--- config.mk ---
export PLATFORM = ihp-sg13g2
export DESIGN_NAME = pipeline_ctrl
export DESIGN_NICKNAME = d
export VERILOG_FILES = /design/src/rtl/pipeline_ctrl_pkg.sv /design/src/rtl/pipeline_ctrl_perf_counter.sv /design/src/rtl/pipeline_ctrl.sv
export SDC_FILE = /design/constraint.sdc
export NUM_CORES = 1
export LEC_CHECK = 0
export BUFFER_PORTS_ARGS = -buffer_cell sg13g2_buf_2
export CAP_MARGIN = 10
export CORE_MARGIN = 17
export CORE_UTILIZATION = 61
export CTS_BUF_LIST = sg13g2_buf_8
export CTS_CLUSTER_SIZE = 6
export DETAILED_ROUTE_END_ITERATION = 10
export PLACE_DENSITY = 0.95
export SYNTH_ARGS = -nofsm -noshare
export SYNTH_HDL_FRONTEND = slang
export SYNTH_SLANG_ARGS = --single-unit
--- constraint.sdc ---
create_clock -name clk -period 3.2 [get_ports clk]
set_input_delay 0.16 -clock clk [delete_from_list [all_inputs] [get_ports clk]]
set_output_delay 0.16 -clock clk [all_outputs]
set_load 0.05 [all_outputs]
--- src/rtl/pipeline_ctrl_pkg.sv ---
// Shared definitions for the pipeline controller and its neighbours.
// Latency: n/a (types and constants only).
// Backpressure: n/a.
// Contents: controller FSM encoding, the NOP used for flush/bubble, next-PC selectors.
package pipeline_ctrl_pkg;

  // Controller FSM: normal flow or frozen behind a multi-cycle MDU op.
  typedef enum logic [0:0] {
    PCTL_RUN      = 1'b0,
    PCTL_MDU_WAIT = 1'b1
  } pctl_state_t;

  // Instruction loaded by a flushed or bubbled pipeline register (addi x0,x0,0).
  localparam logic [31:0] NOP_INSTR = 32'h0000_0013;

  // Next-PC source selectors, also decoded by the hazard unit.
  localparam logic [1:0] NPC_PC4    = 2'd0;
  localparam logic [1:0] NPC_BRANCH = 2'd1;
  localparam logic [1:0] NPC_JALR   = 2'd2;
  localparam logic [1:0] NPC_HOLD   = 2'd3;

endpackage

--- src/rtl/pipeline_ctrl_perf_counter.sv ---
// Wrapping event counter for performance statistics.
// Latency: count updates at the clock edge where inc is high.
// Backpressure: none; wraps modulo 2^CNT_W, never saturates.
// Ports: clk, rst (sync, active-high), inc (count enable), cnt (current value).
module perf_counter #(
  parameter int CNT_W = 32
) (
  input  logic             clk,
  input  logic             rst,
  input  logic             inc,
  output logic [CNT_W-1:0] cnt
);

  always_ff @(posedge clk) begin
    if (rst) begin
      cnt <= '0;
    end else if (inc) begin
      cnt <= cnt + CNT_W'(1);
    end
  end

endmodule

--- src/rtl/pipeline_ctrl.sv ---
// Turns load-use stall, EX rollback and MDU busy into pipeline-register enables/flushes/bubbles.
// Latency: enables/flush/bubble are combinational; valid bits, counters and flags are registered.
// Backpressure: holds PC/IF/ID on load-use, freezes the front end (PC..ID/EX) for the whole MDU wait.
// Ports: clk/rst; hazard inputs ctrlStall, rollback_IF_ID_EX, mduStart, mduDone;
//        register controls pcWrite..exMemBubble; stage valids v_*; perf counters; sticky flags.
module pipeline_ctrl
  import pipeline_ctrl_pkg::*;
#(
  parameter int CNT_W       = 32,
  parameter int MDU_TIMEOUT = 64
) (
  input  logic             clk,
  input  logic             rst,
  input  logic             ctrlStall,
  input  logic             rollback_IF_ID_EX,
  input  logic             mduStart,
  input  logic             mduDone,
  output logic             pcWrite,
  output logic             ifIdWrite,
  output logic             ifIdFlush,
  output logic             idExWrite,
  output logic             idExBubble,
  output logic             exMemBubble,
  output logic             v_IF_ID,
  output logic             v_ID_EX,
  output logic             v_EX_MEM,
  output logic             v_MEM_WB,
  output logic [CNT_W-1:0] stallCnt,
  output logic [CNT_W-1:0] flushCnt,
  output logic [CNT_W-1:0] retireCnt,
  output logic             mduTimeout,
  output logic             protoErr
);

  localparam int WD_W = (MDU_TIMEOUT > 2) ? $clog2(MDU_TIMEOUT) : 1;
  localparam logic [WD_W-1:0] WD_LAST = WD_W'(MDU_TIMEOUT - 1);

  pctl_state_t     state, state_nxt;
  logic [WD_W-1:0] wd, wd_nxt;
  logic            v_if_id_nxt, v_id_ex_nxt, v_ex_mem_nxt, v_mem_wb_nxt;
  logic            lu_stall, rb, mdu, wd_expired;
  logic            stall_inc, flush_inc, timeout_set, proto_set;

  // Hazards raised against a bubble in ID/EX are meaningless and must not act.
  assign lu_stall   = ctrlStall & v_ID_EX;
  assign rb         = rollback_IF_ID_EX & v_ID_EX;
  assign mdu        = mduStart & v_ID_EX;
  assign wd_expired = (wd == WD_LAST);

  always_comb begin
    // Defaults describe a normal advancing cycle.
    pcWrite      = 1'b1;
    ifIdWrite    = 1'b1;
    ifIdFlush    = 1'b0;
    idExWrite    = 1'b1;
    idExBubble   = 1'b0;
    exMemBubble  = 1'b0;
    state_nxt    = state;
    wd_nxt       = wd;
    v_if_id_nxt  = 1'b1;
    v_id_ex_nxt  = v_IF_ID;
    v_ex_mem_nxt = v_ID_EX;
    v_mem_wb_nxt = v_EX_MEM;
    stall_inc    = 1'b0;
    flush_inc    = 1'b0;
    timeout_set  = 1'b0;
    proto_set    = 1'b0;

    if (!rst) begin
      unique case (state)
        PCTL_RUN: begin
          if (rb) begin
            // Redirect: wrong-path IF/ID and ID/EX contents are squashed,
            // the branch itself keeps moving into MEM.
            ifIdFlush   = 1'b1;
            idExBubble  = 1'b1;
            v_id_ex_nxt = 1'b0;
            flush_inc   = 1'b1;
          end else if (mdu && !mduDone) begin
            // Single-cycle MDU completion needs no freeze.
            pcWrite      = 1'b0;
            ifIdWrite    = 1'b0;
            idExWrite    = 1'b0;
            exMemBubble  = 1'b1;
            v_if_id_nxt  = v_IF_ID;
            v_id_ex_nxt  = v_ID_EX;
            v_ex_mem_nxt = 1'b0;
            state_nxt    = PCTL_MDU_WAIT;
            wd_nxt       = '0;
          end else if (lu_stall) begin
            pcWrite     = 1'b0;
            ifIdWrite   = 1'b0;
            idExBubble  = 1'b1;
            v_if_id_nxt = v_IF_ID;
            v_id_ex_nxt = 1'b0;
            stall_inc   = 1'b1;
          end
        end

        PCTL_MDU_WAIT: begin
          // The front end is frozen, so a rollback here means the hazard
          // unit broke protocol; it is ignored but recorded.
          proto_set = rollback_IF_ID_EX;
          if (mduDone || wd_expired) begin
            timeout_set = !mduDone;
            state_nxt   = PCTL_RUN;
          end else begin
            pcWrite      = 1'b0;
            ifIdWrite    = 1'b0;
            idExWrite    = 1'b0;
            exMemBubble  = 1'b1;
            v_if_id_nxt  = v_IF_ID;
            v_id_ex_nxt  = v_ID_EX;
            v_ex_mem_nxt = 1'b0;
            wd_nxt       = wd + WD_W'(1);
          end
        end

        default: begin
          state_nxt = PCTL_RUN;
        end
      endcase
    end
  end

  always_ff @(posedge clk) begin
    if (rst) begin
      state      <= PCTL_RUN;
      wd         <= '0;
      v_IF_ID    <= 1'b0;
      v_ID_EX    <= 1'b0;
      v_EX_MEM   <= 1'b0;
      v_MEM_WB   <= 1'b0;
      mduTimeout <= 1'b0;
      protoErr   <= 1'b0;
    end else begin
      state    <= state_nxt;
      wd       <= wd_nxt;
      v_IF_ID  <= v_if_id_nxt;
      v_ID_EX  <= v_id_ex_nxt;
      v_EX_MEM <= v_ex_mem_nxt;
      v_MEM_WB <= v_mem_wb_nxt;
      if (timeout_set) begin
        mduTimeout <= 1'b1;
      end
      if (proto_set) begin
        protoErr <= 1'b1;
      end
    end
  end

  perf_counter #(.CNT_W(CNT_W)) u_stall_cnt (
    .clk (clk),
    .rst (rst),
    .inc (stall_inc),
    .cnt (stallCnt)
  );

  perf_counter #(.CNT_W(CNT_W)) u_flush_cnt (
    .clk (clk),
    .rst (rst),
    .inc (flush_inc),
    .cnt (flushCnt)
  );

  // An instruction retires whenever MEM/WB holds a valid one at an edge.
  perf_counter #(.CNT_W(CNT_W)) u_retire_cnt (
    .clk (clk),
    .rst (rst),
    .inc (v_MEM_WB),
    .cnt (retireCnt)
  );

endmodule

==> impl_metrics.py, run 1 <==
metrics = {
    "status": {
        "outcome": "complete, but fails checks",
        "violations": "max-fanout violations",
    },
    "detailed_routing": {
        "via_per_inst": 5.65,
        "num_vias": 4573,
        "wl_per_cell_um": 22.4,
        "antenna_left": 0,
        "drc": 0,
        "dr.pass1.iters": 4,
        "first_iter_violations": 266,
        "drt_wl_total_um": 18200,
    },
    "sta": {
        "final.setup_skew_ns": 0.00331,
        "worstMarginPinSlew_ns": 0.484,
        "tns_ns": 0,
        "hold_violations": 0,
        "setup_viol": 0,
        "drv_slew": 0,
        "max_freq_ghz": 0.570,
        "drv_fanout": 1,
        "max_slew_margin": 0.807,
        "period_needed_ns": 1.75,
        "finalCritPeriodShare": 0.548,
        "grt_setup_unrepaired": "false",
    },
    "cells_and_area": {
        "diodes": 0,
        "drive_gt1_frac": 0.173,
        "nets": 815,
        "area_growth_pct": 20.5,
        "final_cell_mix": "buf_2 (113), dfrbpq_1 (109), tiehi (109)",
        "fin_util": 0.759,
        "final_common_cell": "buf_2",
    },
    "yosys": {
        "synthTopCellsByArea": "dfrbpq_1 (53%), xor2_1 (6.2%), nor2_1 (6.1%)",
        "netlist_area_sq_mm": 0.0101,
        "syn_inst": 576,
        "synth_top_area_frac": 0.530,
        "ys_seq_area_frac": 0.530,
        "yosys_warnings": 1,
        "syn_avg_cell_area_sq_um": 17.5,
        "ys_ff_latch": 109,
        "synth_top_area_cell": "dfrbpq_1",
        "synth_cell_types": 36,
    },
    "die": {
        "tap_cells": 0,
        "core_area_sq_mm": 0.0160,
        "die_y_um": 162,
        "rows": 33,
        "start_util": 0.630,
        "die_w_um": 162,
        "io_pins": 114,
        "dieArea_sq_mm": 0.0264,
    },
    "critical_path": {
        "cp_data_required_time_ns": 3.30,
        "arrival_ns": 1.85,
        "critPathCaptureType": "flop",
        "crit_buf_inv": 2,
        "rrSetupSlack_ns": 1.45,
        "crit_path_max_fanout": 8,
        "max_stage_delay_ns": 0.36,
        "start_kind": "flop",
        "path_delay_family": "simple AND/OR/NAND/NOR gates",
        "r2r-end": "u_stall_cnt.cnt[24]",
        "path_cells": "nand4_1 > nor4_2 > nand3_1 > buf_1 > buf_1 > or3_1 > a21oi_1",
        "path_common_cell": "buf_1",
        "reg2reg_depth": 7,
        "critPathKind": "flop to flop",
        "cp_slowest_cell": "nor4_2",
        "r2r_start": "u_stall_cnt.cnt[5]",
    },
    "place": {
        "routabilityCongestion": 0.541,
        "portBuffers": 113,
        "dp_hpwl_um": 14400,
    },
    "grt": {
        "grt_pass1_vias": 4491,
        "grt_pass1_wl_um": 29300,
        "antenna_found_initial": 0,
        "grt_max_degree": 17,
        "track_usage": 0.0945,
        "grt_overflow": 0,
    },
    "worst_hold_path": {
        "min_path_type": "input pin to flop",
        "whs_path_depth": 2,
        "whs_endpoint": "u_flush_cnt.cnt[12]",
        "min_from": "rst",
    },
    "clock_tree": {
        "cts_hold_buf": 0,
        "path_clk_slew_ns": 0.03,
        "cts_resized": 0,
        "cts_tree": "built",
        "cts-htree-levels": 4,
        "numCtsBuffers": 17,
        "cts_root_buffer": "buf_8",
        "insertion_delay_ns": 0.23,
        "cts_sinks": 109,
        "clockBufferDepth": 2,
        "cts_setup_buffers": 0,
    },
    "pwr": {
        "leakage_uw": 0.310,
        "ir_worst_vdd_mv": 2.80,
        "cellPowerDensity_mw_per_mm2": 215,
    },
    "run": {
        "cap_viol_max_count": 0,
    },
}
==> metrics by stage <==
step	hold WS, ns	total power, uW	cell area (sq um)	instances	setup slack [ns]
3_5_place_dp	0.287	1920	11700	790	1.46
6_report	0.0956	2610	12100	810	1.45
4_1_cts	0.0808	2620	12100	810	1.45
5_1_grt	0.0885	2680	12100	810	1.29
3_3_place_gp	0.279	1920	11700	790	1.53
2_1_floorplan	0.264	1910	10900	684	1.62
==> cell type report <==
type	count	area [sq um]
Clock buffer	17	401
Clock inverter	3	16.3
Fill cell	672	3860
Inverter	15	81.6
Multi-Input combinational cell	417	4280
Sequential cell	109	5340
Tie cell	109	791
Timing Repair Buffer	140	1220
==> worst max-delay path by stage <==
stage,endpoint,slack (ns),depth (start not counted),from
final,u_stall_cnt.cnt[24],1.45,7,u_stall_cnt.cnt[5]
after detailed placement,u_stall_cnt.cnt[24],1.46,8,rst
after global placement,u_stall_cnt.cnt[29],1.53,8,rst
after CTS,u_flush_cnt.cnt[30],1.45,7,v_ID_EX
after global routing,u_flush_cnt.cnt[31],1.29,7,v_ID_EX
after floorplan,pcWrite,1.62,7,v_ID_EX
==> metal layers <==
layer	wire length [um]	up-vias	global-route usage
Metal5	0	-	0
Metal4	623	0	0.00242
Metal3	7020	124	0.125
Metal2	10500	2051	0.268
Metal1	-	2398	-
==> registers in the layout, indices dropped and copies added (netlist names) <==
name	count
v_MEM_WB	1
u_retire_cnt.cnt	32
state	1
u_stall_cnt.cnt	32
v_IF_ID	1
mduTimeout	1
v_EX_MEM	1
protoErr	1
u_flush_cnt.cnt	32
v_ID_EX	1
wd	6
==> power breakdown <==
part           switching (uW)  total (uW)  internal (uW)
Sequential               2.41        1850           1850
Combinational            45.2        58.6           13.3
Clock                     308         698            390
Total                     356        2610           2250
==> cell usage after synthesis (all sizes together) <==
cell and instances:
nor3 15, xnor2 30, or3 19, tiehi 1, nor2b 13, and3 2
nand2b 8, a21o 1, nor4 13, mux2 1, dlygate4sd2 1, nand3 30
or2 5, o21ai 30, dfrbpq 109, a21oi 25, or4 1, nand4 36
and4 5, xor2 43, buf 33, nand2 33, and2 14, nand3b 7
nor2 86, inv 15
==> kinds of logic after synthesis <==
group           after synthesis  synth area share
buf+inv                      49            0.0440
simple gates                287             0.267
flops                       109             0.530
xor+xnor                     73             0.105
compound gates               56            0.0514
other cells                   1          0.000721
mux                           1           0.00180
Note: power is estimated with default switching activity, not from simulation.
==> inputs of run 2 (changes only) <==
Settings changed: ABC_AREA from default to 1, CORE_UTILIZATION 61 to 56, PLACE_DENSITY 0.95 to 0.92.
Clock period 3.2 ns to 1.7 ns, I/O delays scaled along.
==> run 2 against run 1 <==
The flow finishes with violations (max-fanout violations, negative setup slack). Die area is 2.7% higher. Final cell count is 32% higher. Synthesized area is 5.1% lower. Sequential power is 88% higher. Critical endpoint is now u_flush_cnt.cnt[26]. Sequential share of layout area is 6.0 points lower. Global-route usage is 4.0 points higher. Combinational power grew to 2.7 times the previous value.
==> impl_metrics.py, run 2 <==
metrics = {
    "yosys": {
        "syn_avg_cell_area_sq_um": 15.3,
        "yosys_warnings": 1,
        "synth_cell_types": 30,
        "synth_top_area_cell": "dfrbpq_1",
        "synth_ff_type": "dfrbpq_1",
        "ys_seq_area_frac": 0.559,
        "synth_common_cells": "nor2_1 (111), dfrbpq_1 (109), nor3_1 (109)",
        "synth_top_area_frac": 0.559,
        "synthTopCellsByArea": "dfrbpq_1 (56%), nor3_1 (10%), nor2_1 (8.4%)",
        "ys_ff_latch": 109,
        "syn_inst": 623,
        "yosysMostFrequentCell": "nor2_1",
        "netlist_area_sq_mm": 0.00956,
    },
    "clock_tree": {
        "path_clk_slew_ns": 0.03,
        "cts-htree-levels": 4,
        "cts_tree": "built",
        "insertion_delay_ns": 0.23,
        "cts_root_buffer": "buf_8",
        "cts_sinks": 109,
        "clockBufferDepth": 2,
        "numCtsBuffers": 17,
    },
    "cells_and_area": {
        "area_growth_pct": 47.9,
        "final_common_cell": "buf_1",
        "largest_registers": "u_flush_cnt.cnt: 32 flops, u_retire_cnt.cnt: 32 flops, u_stall_cnt.cnt: 32 flops",
        "diodes": 0,
        "drive_gt1_frac": 0.333,
        "final_cell_mix": "buf_1 (163), buf_2 (154), tiehi (109)",
        "nets": 1065,
    },
    "detailed_routing": {
        "drt_wl_total_um": 25800,
        "wl_metal3_um": 9010,
        "via_per_inst": 5.47,
        "dr.pass1.iters": 5,
        "num_vias": 5856,
        "wl_per_cell_um": 24.1,
        "metal2Wirelength_um": 13900,
        "antenna_left": 0,
        "drc": 0,
        "wl_metal4_um": 2880,
        "first_iter_violations": 436,
        "top_layer": "Metal5",
    },
    "place": {
        "routabilityCongestion": 0.500,
        "place_ws_ns": -0.525,
        "portBuffers": 113,
        "dp_hpwl_um": 14900,
    },
    "sta": {
        "grt_setup_unrepaired": "true",
        "max_slew_margin": 0.903,
        "final.setup_skew_ns": 0.00656,
        "setup_viol": 54,
        "drv_fanout": 1,
        "worstMarginPinSlew_ns": 0.242,
        "drv_slew": 0,
        "max_freq_ghz": 0.412,
        "tns_ns": -22.10,
        "worst_hold_slack_ns": 0.0708,
        "worst_slack_ns": -0.725,
        "finalCritPeriodShare": 1.43,
        "hold_violations": 0,
        "period_needed_ns": 2.42,
    },
    "status": {
        "outcome": "complete, but fails checks",
        "violations": "max-fanout violations, negative setup slack",
    },
    "critical_path": {
        "path_delay_family": "simple AND/OR/NAND/NOR gates",
        "start_kind": "flop",
        "critPathCaptureType": "flop",
        "crit_path_max_fanout": 3,
        "max_stage_delay_ns": 0.20,
        "critPathKind": "flop to flop",
        "cp_slowest_cell": "dfrbpq_2",
        "arrival_ns": 2.53,
        "crit_buf_inv": 1,
        "cp_data_required_time_ns": 1.81,
        "path_common_cell": "nand2_2",
    },
    "die": {
        "start_util": 0.572,
        "core_area_sq_mm": 0.0167,
        "rows": 34,
        "die_w_um": 165,
        "io_pins": 114,
        "dieArea_sq_mm": 0.0271,
        "die_y_um": 165,
        "tap_cells": 0,
    },
    "grt": {
        "grt_pass1_vias": 6041,
        "antenna_found_initial": 0,
        "grt_pass1_wl_um": 40700,
        "track_usage": 0.135,
        "grt_max_degree": 17,
        "grt_overflow": 0,
    },
    "run": {
        "cap_viol_max_count": 0,
    },
    "pwr": {
        "ir_worst_vdd_mv": 8.18,
        "cellPowerDensity_mw_per_mm2": 358,
        "leakage_uw": 0.267,
        "finalPower_uw": 5060,
    },
    "worst_hold_path": {
        "min_path_type": "input pin to flop",
    },
}
[run 2: cell count changes after synthesis, moves of 23 or more]
cell	before	now
nor3_1	14	109
xnor2_1	30	5
xor2_1	43	2
nand2_1	32	62
o21ai_1	30	3
nand4_1	36	13
nor2_1	85	111
inv_1	15	100
[run 2: repair_timing]
item	in CTS	in global routing
gates resized for setup	51	124
hold buffers	0	0
pin swaps	36	60
setup buffers	178	71
setup endpoints to repair	45	73
[run 2: stage by stage]
stage / cell area (sq um) / instances / utilization
2_1_floorplan: 10600 / 731 / -
3_3_place_gp: 12300 / 956 / 0.738
3_5_place_dp: 12300 / 956 / 0.738
4_1_cts: 14200 / 1155 / 0.851
5_1_grt: 14100 / 1071 / 0.846
6_report: 14100 / 1071 / 0.846
[run 2: cell families after synthesis]
family | Yosys count | synth area share
AOI/OAI and AO/OA | 26 | 0.0251
xor gates and xnor gates | 7 | 0.0106
buffers and inverters | 117 | 0.0790
DFF | 109 | 0.559
other | 1 | 0.000759
and+or+nand+nor | 363 | 0.326
[run 2: power breakdown]
| group | switching [uW] | internal (uW) | total [uW] |
|---|---|---|---|
| clock network | 664 | 756 | 1420 |
| logic | 123 | 37.3 | 160 |
| registers | 4.31 | 3480 | 3480 |
| total | 791 | 4270 | 5060 |
[run 2: layout make-up]
| cell class | instances | area (sq um) |
|---|---|---|
| clock buffers | 17 | 401 |
| clock inverters | 14 | 76.2 |
| fillers | 573 | 2580 |
| inverters | 102 | 670 |
| multi-input cells | 396 | 4090 |
| flip-flops and latches | 109 | 5370 |
| tie cells | 109 | 791 |
| repair buffers | 324 | 2740 |
[run 2: per-layer routing]
layer,vias to the layer above,global-route usage
Metal1,2866,-
Metal2,2621,0.366
Metal3,367,0.160
Metal4,2,0.0431
Metal5,-,0
[run 2: path summary, 6_finish.rpt]
check,from,endpoint,slack [ns],cells past startpoint
setup reg to reg,state,u_flush_cnt.cnt[26],-0.72,26
setup / recovery,state,u_flush_cnt.cnt[26],-0.72,26
hold reg to reg,protoErr,protoErr,0.29,2
hold / removal,rollback_IF_ID_EX,protoErr,0.07,3
[run 2: worst register-to-register path: stages (launching register included)]
cell and delay [ns]:
dfrbpq_2 0.20, inv_4 0.03, nand2_2 0.05, nand2b_2 0.12
nor2_2 0.07, nand2_2 0.09, nor2_2 0.12, nand2_2 0.10
nor2b_2 0.11, nand2_2 0.10, nor2_2 0.08, nand3_1 0.13
nor2b_2 0.09, nand2_2 0.06, nor2b_2 0.07, nand2_2 0.06
nor2b_2 0.06, nand2_2 0.06, nor2b_2 0.06, nand2_2 0.06
nor2_2 0.08, nand2b_2 0.07, nor3_2 0.12, nand2_1 0.10
nor2b_1 0.11, nor2_1 0.05, nor2_1 0.05
==> inputs of run 3 (changes only) <==
Settings changed: REMOVE_ABC_BUFFERS from default to 1.
==> run 3 against run 2 <==
The run still ends with max-fanout violations, negative setup slack unresolved. Final cell count down 0.93%. Sequential power barely moved. Clock power barely moved. First-iteration DRC count is 1.4% lower. Via count increased by 0.27%. Count of clock-buffer cells in the layout did not move. Total power shrank 0.58%. Register-to-register slack worse by 0.098 ns. Global-route usage barely moved.
==> impl_metrics.py, run 3 (synthesized netlist as in run 2, its figures left out) <==
metrics = {
    "detailed_routing": {
        "num_vias": 5872,
        "via_per_inst": 5.53,
        "antenna_left": 0,
        "drt_wl_total_um": 26600,
        "wl_per_cell_um": 25.1,
        "drc": 0,
        "dr.pass1.iters": 5,
        "first_iter_violations": 430,
    },
    "cells_and_area": {
        "diodes": 0,
        "nets": 1066,
        "drive_gt1_frac": 0.292,
        "final_common_cell": "buf_1",
        "area_growth_pct": 45.9,
        "final_cell_mix": "buf_1 (176), buf_2 (137), tiehi (109)",
        "largest_registers": "u_flush_cnt.cnt: 32 flops, u_retire_cnt.cnt: 32 flops, u_stall_cnt.cnt: 32 flops",
        "final_area_sq_mm": 0.0140,
    },
    "place": {
        "routabilityCongestion": 0.535,
        "portBuffers": 113,
        "place_ws_ns": -0.557,
        "dp_hpwl_um": 14600,
        "place_area_sq_mm": 0.0121,
    },
    "die": {
        "rows": 34,
        "die_w_um": 165,
        "io_pins": 114,
        "tap_cells": 0,
        "dieArea_sq_mm": 0.0271,
        "core_area_sq_mm": 0.0167,
        "die_y_um": 165,
        "start_util": 0.572,
    },
    "critical_path": {
        "start_kind": "flop",
        "critPathCaptureType": "flop",
        "crit_path_max_fanout": 3,
        "arrival_ns": 2.64,
        "cp_data_required_time_ns": 1.81,
        "critPathKind": "flop to flop",
    },
    "clock_tree": {
        "cts-htree-levels": 4,
        "cts_sinks": 109,
        "cts_root_buffer": "buf_8",
        "numCtsBuffers": 17,
        "cts_hold_buf": 0,
        "cts_tree": "built",
        "clockBufferDepth": 2,
        "insertion_delay_ns": 0.24,
        "path_clk_slew_ns": 0.03,
    },
    "sta": {
        "finalCritPeriodShare": 1.48,
        "worst_slack_ns": -0.823,
        "setup_viol": 58,
        "drv_slew": 0,
        "max_slew_margin": 0.913,
        "max_freq_ghz": 0.396,
        "period_needed_ns": 2.52,
        "drv_fanout": 1,
        "worstMarginPinSlew_ns": 0.219,
        "grt_setup_unrepaired": "true",
        "hold_violations": 0,
        "final.setup_skew_ns": 0.00819,
    },
    "grt": {
        "grt_overflow": 0,
        "grt_max_degree": 17,
        "track_usage": 0.135,
        "grt_pass1_vias": 6021,
        "grt_pass1_wl_um": 41000,
        "antenna_found_initial": 0,
    },
    "pwr": {
        "cellPowerDensity_mw_per_mm2": 361,
        "p_comb_frac": 0.032,
        "intPower_uw": 4250,
        "sequentialPowerShare": 0.692,
        "power_switching_share": 0.155,
        "clkPwrFrac": 0.276,
        "leakage_uw": 0.274,
        "ir_worst_vdd_mv": 7.67,
        "p_switching_uw": 783,
    },
    "run": {
        "cap_viol_max_count": 0,
    },
    "status": {
        "outcome": "complete, but fails checks",
        "violations": "max-fanout violations, negative setup slack",
    },
    "worst_hold_path": {
        "min_path_type": "input pin to flop",
    },
}
## run 3: metrics by stage
step,TNS [ns],instances,util,hold slack [ns],total power (uW)
5_1_grt,-34.89,1061,0.834,0.187,5140
3_5_place_dp,-15.26,955,0.725,0.280,3650
4_1_cts,-16.89,1119,0.831,0.0998,4990
2_1_floorplan,-22.22,716,-,0.138,3590
6_report,-24.63,1061,0.834,0.199,5030
3_3_place_gp,-11.02,955,0.725,0.279,3650
## run 3: layout make-up
| cell class | instances | area, sq um |
|---|---|---|
| Timing Repair Buffer | 325 | 2780 |
| Tie cell | 109 | 791 |
| Clock buffer | 17 | 401 |
| Fill cell | 600 | 2770 |
| Clock inverter | 3 | 16.3 |
| Inverter | 102 | 640 |
| Multi-Input combinational cell | 396 | 3970 |
| Sequential cell | 109 | 5350 |
## run 3: worst paths after layout
kind,start,to,slack (ns),cells past startpoint
max reg2reg,v_ID_EX,u_flush_cnt.cnt[26],-0.82,27
max,v_ID_EX,u_flush_cnt.cnt[26],-0.82,27
min reg2reg,wd[3],wd[3],0.31,2
min,mduDone,mduTimeout,0.20,5
## run 3: timing repair
item,CTS,global route
setup buffers,161,74
pin swaps,36,49
gates resized for setup,70,105
setup endpoints to repair,48,70
## run 3: per-layer routing
layer,wire (um),global-route usage,part of all wire,up-vias
Metal2,14400,0.372,0.54,2670
Metal3,9410,0.167,0.35,338
Metal1,-,-,-,2861
Metal4,2810,0.0292,0.11,3
Metal5,4,0,0.00015,-
## run 3: power by group through the flow
| stage | Combinational [uW] | Sequential (uW) | Clock [uW] |
|---|---|---|---|
| 6_report | 160 | 3480 | 1390 |
| 2_1_floorplan | 55.3 | 3530 | 0 |
| 4_1_cts | 133 | 3480 | 1370 |
| 5_1_grt | 176 | 3480 | 1490 |
| 3_5_place_dp | 130 | 3520 | 0 |
| 3_3_place_gp | 129 | 3520 | 0 |
## run 3: worst max-delay path: stages, from the launching register on
cell      delay (ns)
dfrbpq_2        0.20
nand2_2         0.06
inv_2           0.04
nand2b_1        0.09
nor2_2          0.09
nand2_2         0.08
nor2_2          0.11
nand2_2         0.12
nor2b_2         0.10
buf_1           0.10
nand2_2         0.06
nor2_2          0.08
nand3_1         0.12
nor2b_2         0.08
nand2_2         0.07
nor2b_2         0.07
nand2_2         0.06
nor2b_2         0.07
nand2_2         0.07
nor2b_2         0.08
nand2_2         0.07
nor2_2          0.07
nand2b_2        0.06
nor3_2          0.13
nand2_2         0.11
nor2b_2         0.10
nor2_2          0.06
nor2_2          0.04
